### config.mk
export PLATFORM = ihp-sg13g2
export DESIGN_NAME = wshb_rr_arbiter
export DESIGN_NICKNAME = d
export VERILOG_FILES = /design/src/rtl/wshb_arb_pkg.sv /design/src/rtl/wshb_rr_pick.sv /design/src/rtl/wshb_rr_arbiter.sv
export SDC_FILE = /design/constraint.sdc
export NUM_CORES = 1
export LEC_CHECK = 0
export BUFFER_PORTS_ARGS = -buffer_cell sg13g2_buf_2
export CORE_ASPECT_RATIO = 1.1
export CORE_MARGIN = 30
export CORE_UTILIZATION = 35
export DETAILED_ROUTE_END_ITERATION = 8
export GPL_TIMING_DRIVEN = 0
export PLACE_DENSITY = 0.83
export SLEW_MARGIN = 20
export SYNTH_ARGS = -nofsm -noshare
export SYNTH_HDL_FRONTEND = slang
export SYNTH_SLANG_ARGS = --single-unit
### constraint.sdc
create_clock -name clk -period 1.31 [get_ports clk]
set_input_delay 0.262 -clock clk [delete_from_list [all_inputs] [get_ports clk]]
set_output_delay 0.262 -clock clk [all_outputs]
set_load 0.01 [all_outputs]
### src/rtl/wshb_arb_pkg.sv
// Shared types and width helpers for the Wishbone round-robin arbiter family.
// Contents: arbiter state enum, idle-bus cycle-type/burst-type values,
// index-width and quantum-counter-width functions.
package wshb_arb_pkg;

  typedef enum logic {
    ST_IDLE  = 1'b0,
    ST_GRANT = 1'b1
  } arb_state_t;

  // Values presented on m_cti/m_bte while no master owns the bus.
  localparam logic [2:0] CTI_CLASSIC = 3'b000;
  localparam logic [1:0] BTE_LINEAR  = 2'b00;

  // Bits needed to hold a master index 0..n-1 (at least one bit).
  function automatic int unsigned idx_w(input int unsigned n);
    return (n < 2) ? 1 : $clog2(n);
  endfunction

  // Bits needed to count acks 0..q-1 (at least one bit, also for q == 0).
  function automatic int unsigned cnt_w(input int unsigned q);
    return (q < 2) ? 1 : $clog2(q);
  endfunction

endpackage

### src/rtl/wshb_rr_pick.sv
// Combinational round-robin priority encoder.
// Ports:
//   req     in  N   request vector
//   ptr     in  IW  index searched first; search continues ptr+1, ... mod N
//   winner  out IW  first requesting index in that order (0 when none)
//   any_req out 1   at least one request is set
module wshb_rr_pick
  import wshb_arb_pkg::*;
#(
  parameter  int unsigned N  = 3,
  localparam int unsigned IW = idx_w(N)
) (
  input  logic [N-1:0]  req,
  input  logic [IW-1:0] ptr,
  output logic [IW-1:0] winner,
  output logic          any_req
);

  int idx;

  // Walk the rotated order backwards so the highest-priority hit is written last.
  always_comb begin
    winner  = '0;
    any_req = |req;
    idx     = 0;
    for (int k = int'(N) - 1; k >= 0; k--) begin
      idx = (int'(ptr) + k) % int'(N);
      if (req[idx]) winner = IW'(idx);
    end
  end

endmodule

### src/rtl/wshb_rr_arbiter.sv
// N-to-1 Wishbone classic arbiter with round-robin fairness and an optional
// per-grant ack quantum (QUANTUM = 0 disables preemption).
// Ports:
//   clk, rst                      clock, synchronous active-high reset
//   s_cyc/s_stb/s_we  [N]         per-master control
//   s_adr/s_dat_ms/s_sel/s_cti/s_bte  per-master packed payloads
//   s_ack/s_err/s_rty [N]         per-master termination, only owner sees them
//   s_dat_sm                      read data broadcast to all masters
//   m_*                           single slave-side Wishbone port
//   grant [N]                     registered one-hot owner, zero when idle
module wshb_rr_arbiter
  import wshb_arb_pkg::*;
#(
  parameter int unsigned N       = 3,
  parameter int unsigned AW      = 32,
  parameter int unsigned DW      = 32,
  parameter int unsigned QUANTUM = 16
) (
  input  logic                   clk,
  input  logic                   rst,
  input  logic [N-1:0]           s_cyc,
  input  logic [N-1:0]           s_stb,
  input  logic [N-1:0]           s_we,
  input  logic [N-1:0][AW-1:0]   s_adr,
  input  logic [N-1:0][DW-1:0]   s_dat_ms,
  input  logic [N-1:0][DW/8-1:0] s_sel,
  input  logic [N-1:0][2:0]      s_cti,
  input  logic [N-1:0][1:0]      s_bte,
  output logic [N-1:0]           s_ack,
  output logic [N-1:0]           s_err,
  output logic [N-1:0]           s_rty,
  output logic [DW-1:0]          s_dat_sm,
  output logic                   m_cyc,
  output logic                   m_stb,
  output logic                   m_we,
  output logic [AW-1:0]          m_adr,
  output logic [DW-1:0]          m_dat_ms,
  output logic [DW/8-1:0]        m_sel,
  output logic [2:0]             m_cti,
  output logic [1:0]             m_bte,
  input  logic                   m_ack,
  input  logic                   m_err,
  input  logic                   m_rty,
  input  logic [DW-1:0]          m_dat_sm,
  output logic [N-1:0]           grant
);

  localparam int unsigned IW = idx_w(N);
  localparam int unsigned CW = cnt_w(QUANTUM);
  localparam logic [CW-1:0] QLAST = (QUANTUM == 0) ? '0 : CW'(QUANTUM - 1);

  arb_state_t    state, state_n;
  logic [IW-1:0] g, g_n;
  logic [IW-1:0] ptr, ptr_n;
  logic [IW-1:0] win;
  logic [CW-1:0] cnt, cnt_n;
  logic [N-1:0]  grant_n;
  logic [N-1:0]  g_oh;
  logic          any_req;
  logic          others;
  logic          quantum_hit;

  wshb_rr_pick #(.N(N)) u_pick (
    .req     (s_cyc),
    .ptr     (ptr),
    .winner  (win),
    .any_req (any_req)
  );

  assign g_oh        = N'(1) << g;
  assign others      = |(s_cyc & ~g_oh);
  assign quantum_hit = (QUANTUM != 0) && m_ack && (cnt == QLAST);

  // State register.
  always_ff @(posedge clk) begin
    if (rst) begin
      state <= ST_IDLE;
      g     <= '0;
      ptr   <= '0;
      cnt   <= '0;
      grant <= '0;
    end else begin
      state <= state_n;
      g     <= g_n;
      ptr   <= ptr_n;
      cnt   <= cnt_n;
      grant <= grant_n;
    end
  end

  // Next state: every ownership change goes through ST_IDLE so m_cyc drops
  // for one cycle between owners; preemption only happens on an ack.
  always_comb begin
    state_n = state;
    g_n     = g;
    ptr_n   = ptr;
    cnt_n   = cnt;
    case (state)
      ST_IDLE: begin
        if (any_req) begin
          state_n = ST_GRANT;
          g_n     = win;
          cnt_n   = '0;
        end
      end
      ST_GRANT: begin
        if (m_ack) cnt_n = (cnt == QLAST) ? '0 : cnt + CW'(1);
        if (!s_cyc[g] || (quantum_hit && others)) begin
          state_n = ST_IDLE;
          ptr_n   = (g == IW'(N - 1)) ? '0 : g + IW'(1);
        end
      end
      default: state_n = ST_IDLE;
    endcase
    grant_n = (state_n == ST_GRANT) ? (N'(1) << g_n) : '0;
  end

  // Bus mux and termination routing to the current owner.
  always_comb begin
    m_cyc    = 1'b0;
    m_stb    = 1'b0;
    m_we     = s_we[g];
    m_adr    = s_adr[g];
    m_dat_ms = s_dat_ms[g];
    m_sel    = s_sel[g];
    m_cti    = CTI_CLASSIC;
    m_bte    = BTE_LINEAR;
    s_ack    = '0;
    s_err    = '0;
    s_rty    = '0;
    if (state == ST_GRANT) begin
      m_cyc    = s_cyc[g];
      m_stb    = s_stb[g];
      m_cti    = s_cti[g];
      m_bte    = s_bte[g];
      s_ack[g] = m_ack;
      s_err[g] = m_err;
      s_rty[g] = m_rty;
    end
  end

  assign s_dat_sm = m_dat_sm;

endmodule
### After elaboration in Yosys (flattened, before gate mapping)

Cells that the tools add are included.

* reduce and logical (&&, ||, !) cells: 10
* shifts and indexed selects: 2
* magnitude comparators: 5
* multiply operators: 0
* multiplexer cells: 47
* $add $sub $neg: 4
* div/mod/pow operators: 3
* bitwise logic cells: 7
* equality and inequality tests: 4

Operators with widths (number)
* 32-bit binary-select mux with 2-bit select: 2
* 32-bit by 4-bit < comparator with 1-bit output, second input constant: 3
* 32-bit by 3-bit remainder unit with 32-bit output, second input constant: 2
* 32-bit two-way mux: 2
* 3-bit by 3-bit remainder unit with 32-bit output, second input constant: 1
* 2-bit two-way mux: 8
* 4-bit two-way mux: 4
* 3-bit two-way mux: 5
* 1-bit two-way mux: 14
* 3-bit bitwise AND: 4
* 1-bit binary-select mux with 2-bit select: 6
* 4-bit binary-select mux with 2-bit select: 1
* 4-bit one-hot mux with 2 select lines: 1
* 3-bit binary-select mux with 2-bit select: 1
* 3-bit OR reduction: 2
* 1-bit by 2-bit left shift with 3-bit output, first input constant: 2
* 4-bit by 1-bit adder with 4-bit output, second input constant: 1
* 2-bit binary-select mux with 2-bit select: 1
* 4-bit equality test, second input constant: 1
* 2-bit inequality test, second input constant: 2
* 2-bit AND reduction: 2
* 2-bit by 1-bit adder with 3-bit output, second input constant: 1
* 2-bit by 2-bit adder with 3-bit output, second input constant: 1
* 1-bit logical AND: 3
* 11 further kinds: 12

* flip-flop bits (word level): 12
* bits in latches: 0
* bits in read-only memories: 0
* word-level logic and storage cells: 87
* output and inout bits: 120
* RAM bits: 0
* memories kept: 0
* input port bits: 265

### Depth between registers and ports, before layout

Gate-level depths: netlist (run 1).

* word-level depth: 11
* gate-level depth with buffers: 8
* gate-level depth less buffers: 5

### Hierarchy

Synthesis (run 1) repeated with hierarchy kept, for this count alone.

* cells, all modules: 462
* area total of the unflattened synthesis: 4524.9 um^2

By module, submodules not included
* wshb_rr_arbiter: cells each 452, seq. area each 587.9 um^2, area each 4425.1 um^2, times used 1
* wshb_rr_pick: cells each 10, seq. area each 0.0 um^2, area each 99.8 um^2, times used 1

### Worst setup path before layout (run 1)

OpenSTA, ideal clock, no wires.

* path kind: register to output
* from: register g[1]
* to: output port s_err[2]
* arrival time: 861 ps
* path slack: 187 ps
* stages on the path, launching flop included: 8
* buffers on the path: 4
* cells stage by stage: dfrbpq_1 buf_4 inv_1 nor2_1 buf_2 buf_4 buf_2 and3_1

* longest elaborated chain between the ends: 6

RTL lines
* from (decl): RTL line wshb_rr_arbiter.sv:53 `logic [IW-1:0] g, g_n;`
* from (signal assigned): RTL line wshb_rr_arbiter.sv:84 `g <= g_n;`
* 2-bit by 3-bit < comparator with 1-bit output (implied by the code) or 2-bit by 1-bit >= comparator with 1-bit output (tied branches): RTL line wshb_rr_arbiter.sv:137 `s_err[g] = m_err;`
* 1-bit logical AND (implied by the code): RTL line wshb_rr_arbiter.sv:137
* 1-bit two-way mux (implied by the code): RTL line wshb_rr_arbiter.sv:137
* 1-bit demux with 2-bit select *: RTL line wshb_rr_arbiter.sv:137
* 3-bit bitwise AND (no line) *
* 3-bit two-way mux *: RTL line wshb_rr_arbiter.sv:131 `if (state == ST_GRANT) begin`
* to (decl): RTL line wshb_rr_arbiter.sv:30 `output logic [N-1:0] s_err,`

Every way passes the cells marked *; elsewhere a longest branch is shown, timed or not.

### Worst setup path in the final report (run 1)

* from: register g[0]
* to: output port m_adr[15]

* longest elaborated chain between the ends: 2

RTL lines
* 32-bit binary-select mux with 2-bit select: RTL line wshb_rr_arbiter.sv:123 `m_adr = s_adr[g];`
* 32-bit two-way mux (implied by the code): RTL line wshb_rr_arbiter.sv:123
* to (decl): RTL line wshb_rr_arbiter.sv:36 `output logic [AW-1:0] m_adr,`

No other way between the ends. The select of a mux whose other input is x is not followed.

==> results of run 1 <==
==> power breakdown <==
part	total, mW	internal (mW)	switching [mW]
sequential	0.527	0.518	0.00953
clock	0.166	0.0844	0.0820
combinational	1.44	0.800	0.642
total	2.14	1.40	0.734
==> how the worst min path moves through the flow <==
stage	start	endpoint	slack, ps	cells after the start
global route	rst	state$_SDFF_PP0_	240	2
floorplan	cnt[0]$_SDFFE_PP0P_	cnt[0]$_SDFFE_PP0P_	310	2
CTS	rst	state$_SDFF_PP0_	260	2
detailed placement	cnt[3]$_SDFFE_PP0P_	cnt[3]$_SDFFE_PP0P_	340	2
finish	rst	state$_SDFF_PP0_	250	2
global placement	cnt[2]$_SDFFE_PP0P_	cnt[2]$_SDFFE_PP0P_	320	2
==> cells in the mapped netlist <==
library cell / instances
buf_1: 61
buf_16: 1
o21ai_1: 72
and2_1: 3
nor2_2: 1
dfrbpq_1: 12
inv_1: 2
or2_1: 3
buf_2: 6
and2_2: 1
nand2b_1: 4
xor2_1: 3
nor4_1: 1
a21oi_1: 74
nor3_1: 9
buf_4: 3
mux2_1: 11
nor2b_1: 83
nor2_1: 6
a22oi_1: 7
tiehi: 1
nand4_1: 1
nor4_2: 1
and3_1: 5
nand2_1: 73
and4_1: 1
nand3_1: 2
==> flip-flops by register name (all words and copies together), names as in the netlist <==
| name | count |
|---|---|
| ptr | 2 |
| state | 1 |
| g | 2 |
| grant | 3 |
| cnt | 4 |
==> cells by family (layout without fill, tap and decap cells) <==
logic type / count (synthesis) / in the layout / share of synthesized area
AOI/OAI and AO/OA: 153 / 153 / 0.312
other: 1 / 12 / 0.00161
DFF: 12 / 12 / 0.131
and+or+nand+nor: 194 / 194 / 0.369
buffers and inverters: 73 / 489 / 0.133
xor gates and xnor gates: 3 / 3 / 0.00969
muxes: 11 / 11 / 0.0444
==> critical path, stage by stage, from the launching register on <==
cell and delay (ps):
dfrbpq_2 200, buf_8 90, buf_1 70, buf_2 80, buf_8 90, nor2b_2 60, a21oi_2 40, o21ai_1 170
buf_2 150
==> per-stage QoR <==
stage / setup TNS (ps) / utilization / power [mW] / setup WS, ps
6_report: -2650 / 0.796 / 2.14 / -93.8
3_3_place_gp: -6530 / 0.616 / 1.58 / -205
4_1_cts: -2430 / 0.760 / 2.03 / -83.7
3_5_place_dp: -27040 / 0.637 / 1.63 / -531
5_1_grt: -6490 / 0.796 / 2.24 / -135
2_1_floorplan: 0 / - / 1.01 / 187
==> timing repair <==
item / 4_1_cts / 5_1_grt
pin swaps: 40 / 42
setup endpoints to repair: 90 / 90
hold endpoints to repair: 0 / 0
gates resized for setup: 203 / 54
hold buffers: 0 / 0
setup buffers: 14 / 15
==> routing by layer <==
layer / vias up / routed length, um
Metal5: - / 0
Metal4: 0 / 1760
Metal3: 285 / 14600
Metal2: 2276 / 15200
Metal1: 2334 / -
==> cell type report <==
type / instances / area [sq um]
flip-flops and latches: 12 / 593
multi-input cells: 361 / 3650
tie cells: 12 / 87.1
plain buffers: 69 / 1050
fillers: 550 / 2570
repair buffers: 415 / 4580
inverters: 2 / 23.6
clock buffers: 3 / 43.5
==> summary.txt, run 1 <==
Timing
  • Max-fanout violation count: 0
  • Final count of negative-setup-slack endpoints: 55
  • Hold Slack: 250 ps
  • Clock Skews: 8.08 ps
  • Tightest Pin Transition: 233 ps
  • Slew margin rel.: 0.907
  • RSZ-0062 raised after global routing: true
  • Tmin final: about 1400 ps
  • Final period util: 1.07
  • Setup ws final: -93.8 ps
  • Max-slew violations: 0
  • Final hold vios: 0
  • Fmax: approximately 710 MHz

Critical path
  • WP data required: between 1000 and 1500 ps
  • R2R Path End: grant[0]$_SDFF_PP0_
  • RR Startpoint: g[0]$_SDFF_PP0_
  • R2R depth: 8
  • Crit path to: m_adr[15]
  • CP arrival: around 1100 ps
  • Reg2Reg Setup Slack: 80 ps
  • Setup CP Type: flop to output pin
  • CP Capture Type: output pin
  • Startpoint Class: flop
  • Crit path from: g[0]$_SDFF_PP0_
  • Critical Path Fanout Max: 8

Power and ir drop
  • Peak supply drop: approximately 0.0029 V
  • Power Density: 213 mW/mm^2
  • P_leak: between 200 and 300 nW

Floorplan
  • Cell Rows: 31
  • Ports: between 300 and 400
  • Initial Utilization: 0.357
  • Die ar.: around 0.03 sq mm
  • Die W: 168 um
  • Core ar.: ~0.013 sq mm
  • Die height: 179 um
  • Tap Cells: 0

CTS
  • CTS tree: done
  • Total CTS buffers: 3
  • H-tree depth: 1
  • Clock sink count: 12
  • Clock Latency Late Sink: around 180 ps
  • CTS Buffer Depth: 2
  • CTS root buffer: buf_4
  • CTS clk-pin slew, worst paths: 50 ps

Placed design
  • GP Congestion: 0.665
  • DP HPWL: ~26 mm
  • Placed cell area: 0.00802 sq mm
  • Dpl cells: 845
  • # port buffers: ~350

Outcome
  • Violated checks: negative setup slack
  • Outcome: finished, violations left

Global routing
  • Vias in the first global route: ~4500
  • Largest net degree at the start of global routing: 9
  • Most Crowded Layer GR: Metal2
  • Grt total ovfl: 0
  • Initial antenna violation count: 0
  • Tot GR Track Use: 0.129
  • First-pass GRT wire length: ~41 mm
  • Metal3 usage: 0.210
  • Metal4 Usage GRT: 0.00182
  • Metal2 Use GR: 0.317

Detailed routing
  • Final antenna-violating net count: 0
  • WL final: approximately 32 mm
  • Vias: 4895
  • Post-route DRC: 0
  • DR WL/cell: between 30 and 40 um
  • DRT Pass-1 Iters: 5
  • Avg Vias per Cell: about 5.6
  • Initial drt markers: 363

Finish
  • Fraction of layout cells with a size suffix above 1: 0.587
  • Post-Layout Cell Count: ~900
  • Most common cell after layout, fill and taps aside: buf_2
  • Inserted Diodes: 0
  • Final net count: about 1100
  • Area grow syn2layout: 123%
  • Most frequent cells in the layout: buf_2, o21ai_1, nor2b_1
  • Final Instance Area: 0.0100 sq mm

Synthesis
  • Register bit total from synthesis: 12
  • Synth area leaders: nor2b_1, a21oi_1, o21ai_1
  • Syn avg cell area: 10.1 sq um
  • Synth Instances: between 400 and 500
  • Seq/Total Area, Yosys: 0.131
  • Top cell type's share of synthesized area: 0.167
  • Synth cell types: 27
  • Area leader, netlist: nor2b_1
  • YS warnings: 1
  • Syn Std Cell Area: 0.00450 sq mm

Flow run
  • Max_cap viols: 0

Hold path
  • HP Class: input port to flop
Power figures use the tool's default switching activity.
==> run 2, diff against run 1 <==
Settings changed: PLACE_DENSITY 0.83 to default, PLACE_DENSITY_LB_ADDON from default to 0.15.
==> run 2 against run 1 <==
The flow still finishes with violations (negative setup slack). Power fell by 3.7%. Clock-buffer cell count did not move. Register-to-register slack barely moved. Via count is 6.2% lower. Hold slack worse by 4.9 ps. First-iteration DRC count grew 5.8%.
==> summary.txt, run 2 (same netlist as run 1, synthesis figures left out) <==
Finish
  • Max reg flops: 4 (unchanged)
  • Largest registers: cnt x4, grant x3 (unchanged)
  • Most common cell after layout, fill and taps aside: buf_2 (unchanged)
  • Final Instance Area: 0.00951 sq mm (was 0.0100 sq mm)
  • Inserted Diodes: 0 (unchanged)
  • Area grow syn2layout: 111% (was 123%)
  • Fraction of layout cells with a size suffix above 1: 0.554 (was 0.587)
  • Top reg by flops: cnt (unchanged)
  • Filler Cell Count: 636 (was 550)
  • Most frequent cells in the layout: buf_2, nor2b_1, o21ai_1 (was buf_2, o21ai_1, nor2b_1)
  • Final net count: 1128 (was 1141)

Global routing
  • Tot GR Track Use: 0.127 (was 0.129)
  • First-pass GRT wire length: 40.0 mm (was 40.6 mm)
  • Largest net degree at the start of global routing: 9 (unchanged)
  • Vias in the first global route: 4509 (was 4506)
  • Initial antenna violation count: 0 (unchanged)
  • Grt total ovfl: 0 (unchanged)

Hold path
  • Hold depth: 2 (unchanged)
  • HP Class: input port to flop (unchanged)

Detailed routing
  • Final antenna-violating net count: 0 (unchanged)
  • WL final: 30.4 mm (was 31.6 mm)
  • Avg Vias per Cell: 5.33 (was 5.60)
  • DR WL/cell: 35.3 um (was 36.1 um)
  • Post-route DRC: 0 (unchanged)
  • DRT Pass-1 Iters: 4 (was 5)
  • Initial drt markers: 384 (was 363)
  • Vias: 4592 (was 4895)

Timing
  • Final hold vios: 0 (unchanged)
  • Clock Skews: 6.90 ps (was 8.08 ps)
  • Final count of negative-setup-slack endpoints: 64 (was 55)
  • Max-slew violations: 0 (unchanged)
  • Slew margin rel.: 0.913 (was 0.907)
  • Hold Slack: 245 ps (was 250 ps)
  • Final period util: 1.08 (was 1.07)
  • Tightest Pin Transition: 218 ps (was 233 ps)
  • Fmax: 710 MHz (was 712 MHz)
  • RSZ-0062 raised after global routing: true (unchanged)
  • Max-fanout violation count: 0 (unchanged)
  • Setup ws final: -99.4 ps (was -93.8 ps)
  • Tmin final: 1410 ps (was 1400 ps)

CTS
  • Clock Latency Late Sink: 170 ps (was 180 ps)
  • CTS root buffer: buf_4 (unchanged)
  • CTS tree: done (unchanged)
  • H-tree depth: 1 (unchanged)
  • CTS clk-pin slew, worst paths: 50 ps (about the same)
  • Clock sink count: 12 (unchanged)
  • CTS Hold Bufs: 0 (unchanged)
  • Total CTS buffers: 3 (unchanged)
  • CTS Buffer Depth: 2 (unchanged)

Floorplan
  • Die W: 168 um (unchanged)
  • Die ar.: 0.0301 sq mm (unchanged)
  • Initial Utilization: 0.357 (unchanged)
  • Tap Cells: 0 (unchanged)
  • Ports: 385 (unchanged)
  • Core ar.: 0.0126 sq mm (unchanged)
  • Die height: 179 um (unchanged)
  • Cell Rows: 31 (unchanged)

Placed design
  • DP HPWL: 26.7 mm (was 26.4 mm)
  • Place WS: -467 ps (was -531 ps)
  • # port buffers: 351 (unchanged)
  • Placed cell area: 0.00802 sq mm (unchanged)
  • GP Congestion: 0.674 (was 0.665)

Power and ir drop
  • Clk pwr share: 0.079 (was 0.078)
  • Peak supply drop: 0.00423 V (was 0.00287 V)
  • Int Power: 1.36 mW (was 1.40 mW)
  • PnR Total Power: 2.06 mW (was 2.14 mW)
  • Reg power frac: 0.256 (was 0.247)
  • P_leak: 291 nW (was 280 nW)
  • Power Density: 217 mW/mm^2 (was 213 mW/mm^2)
  • Sw Pwr: 0.693 mW (was 0.734 mW)
  • Combinational Power Share: 0.665 (was 0.675)
  • Sw Ratio: 0.337 (was 0.343)

Critical path
  • WP data required: 1050 ps (about the same)
  • Top delay family on crit path: buffers and inverters (unchanged)
  • CP max stage delay: 200 ps (about the same)
  • Critical Path Fanout Max: 8 (unchanged)
  • Critical-path cell list: buf_8, nor2_2, buf_4, buf_2, buf_8, nand2_1, o21ai_1, buf_2 (was buf_8, buf_1, buf_2, buf_8, nor2b_2, a21oi_2, o21ai_1, buf_2)
  • CP arrival: 1150 ps (was 1140 ps)
  • Crit path depth: 8 (unchanged)
  • Critical path buffers and inverters: 5 (unchanged)
  • Slowest CP cell: dfrbpq_2 (unchanged)
  • Startpoint Class: flop (unchanged)
  • Setup CP Type: flop to output pin (unchanged)
  • R2R depth: 7 (was 8)
  • CP Capture Type: output pin (unchanged)

Outcome
  • Violated checks: negative setup slack (unchanged)
  • Outcome: finished, violations left (unchanged)

Flow run
  • Max_cap viols: 0 (unchanged)
run 2: changes by cell type in the layout (fill, tap and decap cells not counted), sizes merged:
cell | previous run | this run
buf | 487 | 474
run 2: worst register-to-register path: cells and delay by family (launching register included):
kind                   cells  stage delay, ps
DFF                        1             210
muxes                      1             140
and+or+nand+nor            4             610
buffers and inverters      2             140
run 2: area by class of cell:
type,instances,area [sq um],area share
Multi-Input combinational cell,361,3490,0.367
Tie cell,12,87.1,0.00916
Inverter,2,16.3,0.00172
Buffer,67,918,0.0966
Timing Repair Buffer,404,4360,0.458
Clock buffer,3,43.5,0.00458
Sequential cell,12,593,0.0624
run 2: worst paths after layout:
check,startpoint,end,slack (ps)
max reg2reg,state$_SDFF_PP0_,ptr[1]$_SDFFE_PP0P_,90
min reg2reg,cnt[2]$_SDFFE_PP0P_,cnt[2]$_SDFFE_PP0P_,350
min,rst,state$_SDFF_PP0_,240
max,g[0]$_SDFF_PP0_,m_dat_ms[4],-100
run 2: repair_timing:
item,in CTS,in global routing
endpoints found under the setup margin,90,87
pin swaps,23,33
resized for setup,163,47
setup buffers,12,5
run 2: through the flow:
stage                     utilization  setup TNS, ps  cells
after floorplan                     -              0    458
after global placement          0.616          -3910    809
after detailed placement        0.637         -26590    845
after CTS                       0.728          -1910    858
after global routing            0.754          -6070    861
final                           0.754          -3040    861
run 2: power groups by stage:
stage	clock [mW]	sequential, mW	combinational, mW
2_1_floorplan	0	0.530	0.479
3_3_place_gp	0	0.529	1.05
3_5_place_dp	0	0.530	1.10
4_1_cts	0.168	0.526	1.29
5_1_grt	0.179	0.527	1.46
6_report	0.163	0.526	1.37
run 2: routing by layer:
layer / track usage / wire, um
Metal2: 0.312 / 15500
Metal3: 0.201 / 13700
Metal4: 0.00881 / 1170
Metal5: 0 / 0
==> run 3, diff against run 2 <==
Settings changed: REMOVE_ABC_BUFFERS from default to 1, SETUP_SLACK_MARGIN from default to 0.5.
==> run 3 against run 2 <==
The flow still finishes with violations (negative setup slack). Final cell count is 7.2% lower. Utilization is 5.6 points lower. Combinational power is 11% lower. Clock power hardly changed. Critical path type unchanged.
==> summary.txt, run 3 (same netlist as run 1, synthesis figures left out) <==
Floorplan
  • Core ar.: 0.0126 sq mm (unchanged)
  • Ports: 385 (unchanged)
  • Tap Cells: 0 (unchanged)
  • Die W: 168 um (unchanged)
  • Die ar.: 0.0301 sq mm (unchanged)
  • Die height: 179 um (unchanged)
  • Initial Utilization: 0.357 (unchanged)
  • Cell Rows: 31 (unchanged)

Timing
  • Max-fanout violation count: 0 (unchanged)
  • Clock Skews: 3.69 ps (was 6.90 ps)
  • Final hold vios: 0 (unchanged)
  • Setup ws final: -110 ps (was -99.4 ps)
  • Tmin final: 1420 ps (was 1410 ps)
  • Slew margin rel.: 0.910 (was 0.913)
  • Tightest Pin Transition: 227 ps (was 218 ps)
  • Max-slew violations: 0 (unchanged)
  • Final count of negative-setup-slack endpoints: 81 (was 64)
  • Final period util: 1.08 (about the same)
  • RSZ-0062 raised after global routing: true (unchanged)
  • Fmax: 704 MHz (was 710 MHz)

Critical path
  • WP data required: 1050 ps (about the same)
  • Setup CP Type: flop to output pin (unchanged)
  • Startpoint Class: flop (unchanged)
  • CP arrival: 1160 ps (was 1150 ps)
  • Critical Path Fanout Max: 4 (was 8)
  • CP Capture Type: output pin (unchanged)

Detailed routing
  • Metal2 WL: 14.3 mm (was 15.5 mm)
  • DR WL/cell: 36.4 um (was 35.3 um)
  • WL final: 29.1 mm (was 30.4 mm)
  • Post-route DRC: 0 (unchanged)
  • Vias: 4349 (was 4592)
  • Final antenna-violating net count: 0 (unchanged)
  • Metal3 wire len: 13.7 mm (about the same)
  • Initial drt markers: 284 (was 384)
  • Detailed-routed wire length on Metal4: 1.08 mm (was 1.17 mm)
  • Avg Vias per Cell: 5.44 (was 5.33)
  • DRT Pass-1 Iters: 4 (unchanged)

Finish
  • Area grow syn2layout: 95.7% (was 111%)
  • Fraction of layout cells with a size suffix above 1: 0.559 (was 0.554)
  • Most frequent cells in the layout: buf_2, nor2b_1, a21oi_1 (was buf_2, nor2b_1, o21ai_1)
  • Most common cell after layout, fill and taps aside: buf_2 (unchanged)
  • Max reg flops: 4 (unchanged)
  • Final net count: 1066 (was 1128)
  • Top reg by flops: cnt (unchanged)
  • Finished Core Util: 0.698 (was 0.754)
  • Inserted Diodes: 0 (unchanged)
  • Largest registers: cnt x4, grant x3 (unchanged)
  • Filler Cell Count: 691 (was 636)

CTS
  • CTS clk-pin slew, worst paths: 40 ps (was 50 ps)
  • CTS Hold Bufs: 0 (unchanged)
  • CTS Buffer Depth: 2 (unchanged)
  • CTS tree: done (unchanged)
  • H-tree depth: 1 (unchanged)
  • Clock sink count: 12 (unchanged)
  • Clock Latency Late Sink: 170 ps (about the same)
  • Total CTS buffers: 3 (unchanged)
  • CTS root buffer: buf_4 (unchanged)

Global routing
  • First-pass GRT wire length: 38.4 mm (was 40.0 mm)
  • Largest net degree at the start of global routing: 9 (unchanged)
  • Grt total ovfl: 0 (unchanged)
  • Vias in the first global route: 4147 (was 4509)
  • Initial antenna violation count: 0 (unchanged)
  • Tot GR Track Use: 0.122 (was 0.127)

Outcome
  • Violated checks: negative setup slack (unchanged)
  • Outcome: finished, violations left (unchanged)

Power and ir drop
  • Power Density: 217 mW/mm^2 (about the same)
  • Peak supply drop: 0.00244 V (was 0.00423 V)
  • PnR Total Power: 1.91 mW (was 2.06 mW)
  • P_leak: 315 nW (was 291 nW)

Flow run
  • Max_cap viols: 0 (unchanged)

Placed design
  • # port buffers: 320 (was 351)
  • DP HPWL: 25.7 mm (was 26.7 mm)
  • GP Congestion: 0.680 (was 0.674)

Hold path
  • HP Class: input port to flop (unchanged)
-- run 3: cell count changes in the layout (fill, tap and decap cells not counted), sizes merged --
cell,before,now
buf,474,412
-- run 3: final cells by class --
class	count	area [sq um]	area share
Timing Repair Buffer	409	4470	0.508
Multi-Input combinational cell	361	3580	0.407
Sequential cell	12	593	0.0674
Tie cell	12	87.1	0.00990
Clock buffer	3	43.5	0.00495
Inverter	2	23.6	0.00268
-- run 3: metrics by stage --
stage / hold WS (ps) / setup slack, ps / area [sq um] / setup TNS, ps / cells
after floorplan: 299 / -2640 / 3990 / -209380 / 387
after global placement: 325 / -4360 / 6890 / -350430 / 707
after detailed placement: 334 / -748 / 7320 / -47360 / 766
after CTS: 329 / -126 / 8390 / -7660 / 789
after global routing: 340 / -191 / 8800 / -12200 / 799
final: 331 / -110 / 8800 / -5350 / 799
-- run 3: timing repair --
item	CTS	global route
setup endpoints to repair	97	97
setup buffers	20	10
gates resized for setup	135	57
pin swaps	35	32
-- run 3: metal layers --
layer / vias up / share of wire / global-route usage
Metal5: - / 0 / 0
Metal4: 0 / 0.037 / 0
Metal3: 139 / 0.47 / 0.206
Metal2: 2034 / 0.49 / 0.294
Metal1: 2176 / - / -
-- run 3: critical path: stages (launching register included) --
cell and delay, ps:
dfrbpq_2 190, buf_8 80, buf_1 140, buf_2 130, buf_1 110, a21oi_1 80
o21ai_1 110, buf_2 150
-- run 3: path summary, 6_finish.rpt --
kind	slack, ps	end	cells past startpoint	startpoint
min reg2reg	350	cnt[3]$_SDFFE_PP0P_	2	cnt[3]$_SDFFE_PP0P_
max	-110	m_adr[14]	7	g[0]$_SDFF_PP0_
min	330	g[1]$_SDFF_PP0_	3	rst
max reg2reg	-60	ptr[1]$_SDFFE_PP0P_	11	g[0]$_SDFF_PP0_
-- run 3: where the power goes --
part / switching, mW / internal (mW) / total (mW)
Sequential: 0.00835 / 0.518 / 0.526
Clock: 0.0805 / 0.0844 / 0.165
Combinational: 0.556 / 0.665 / 1.22
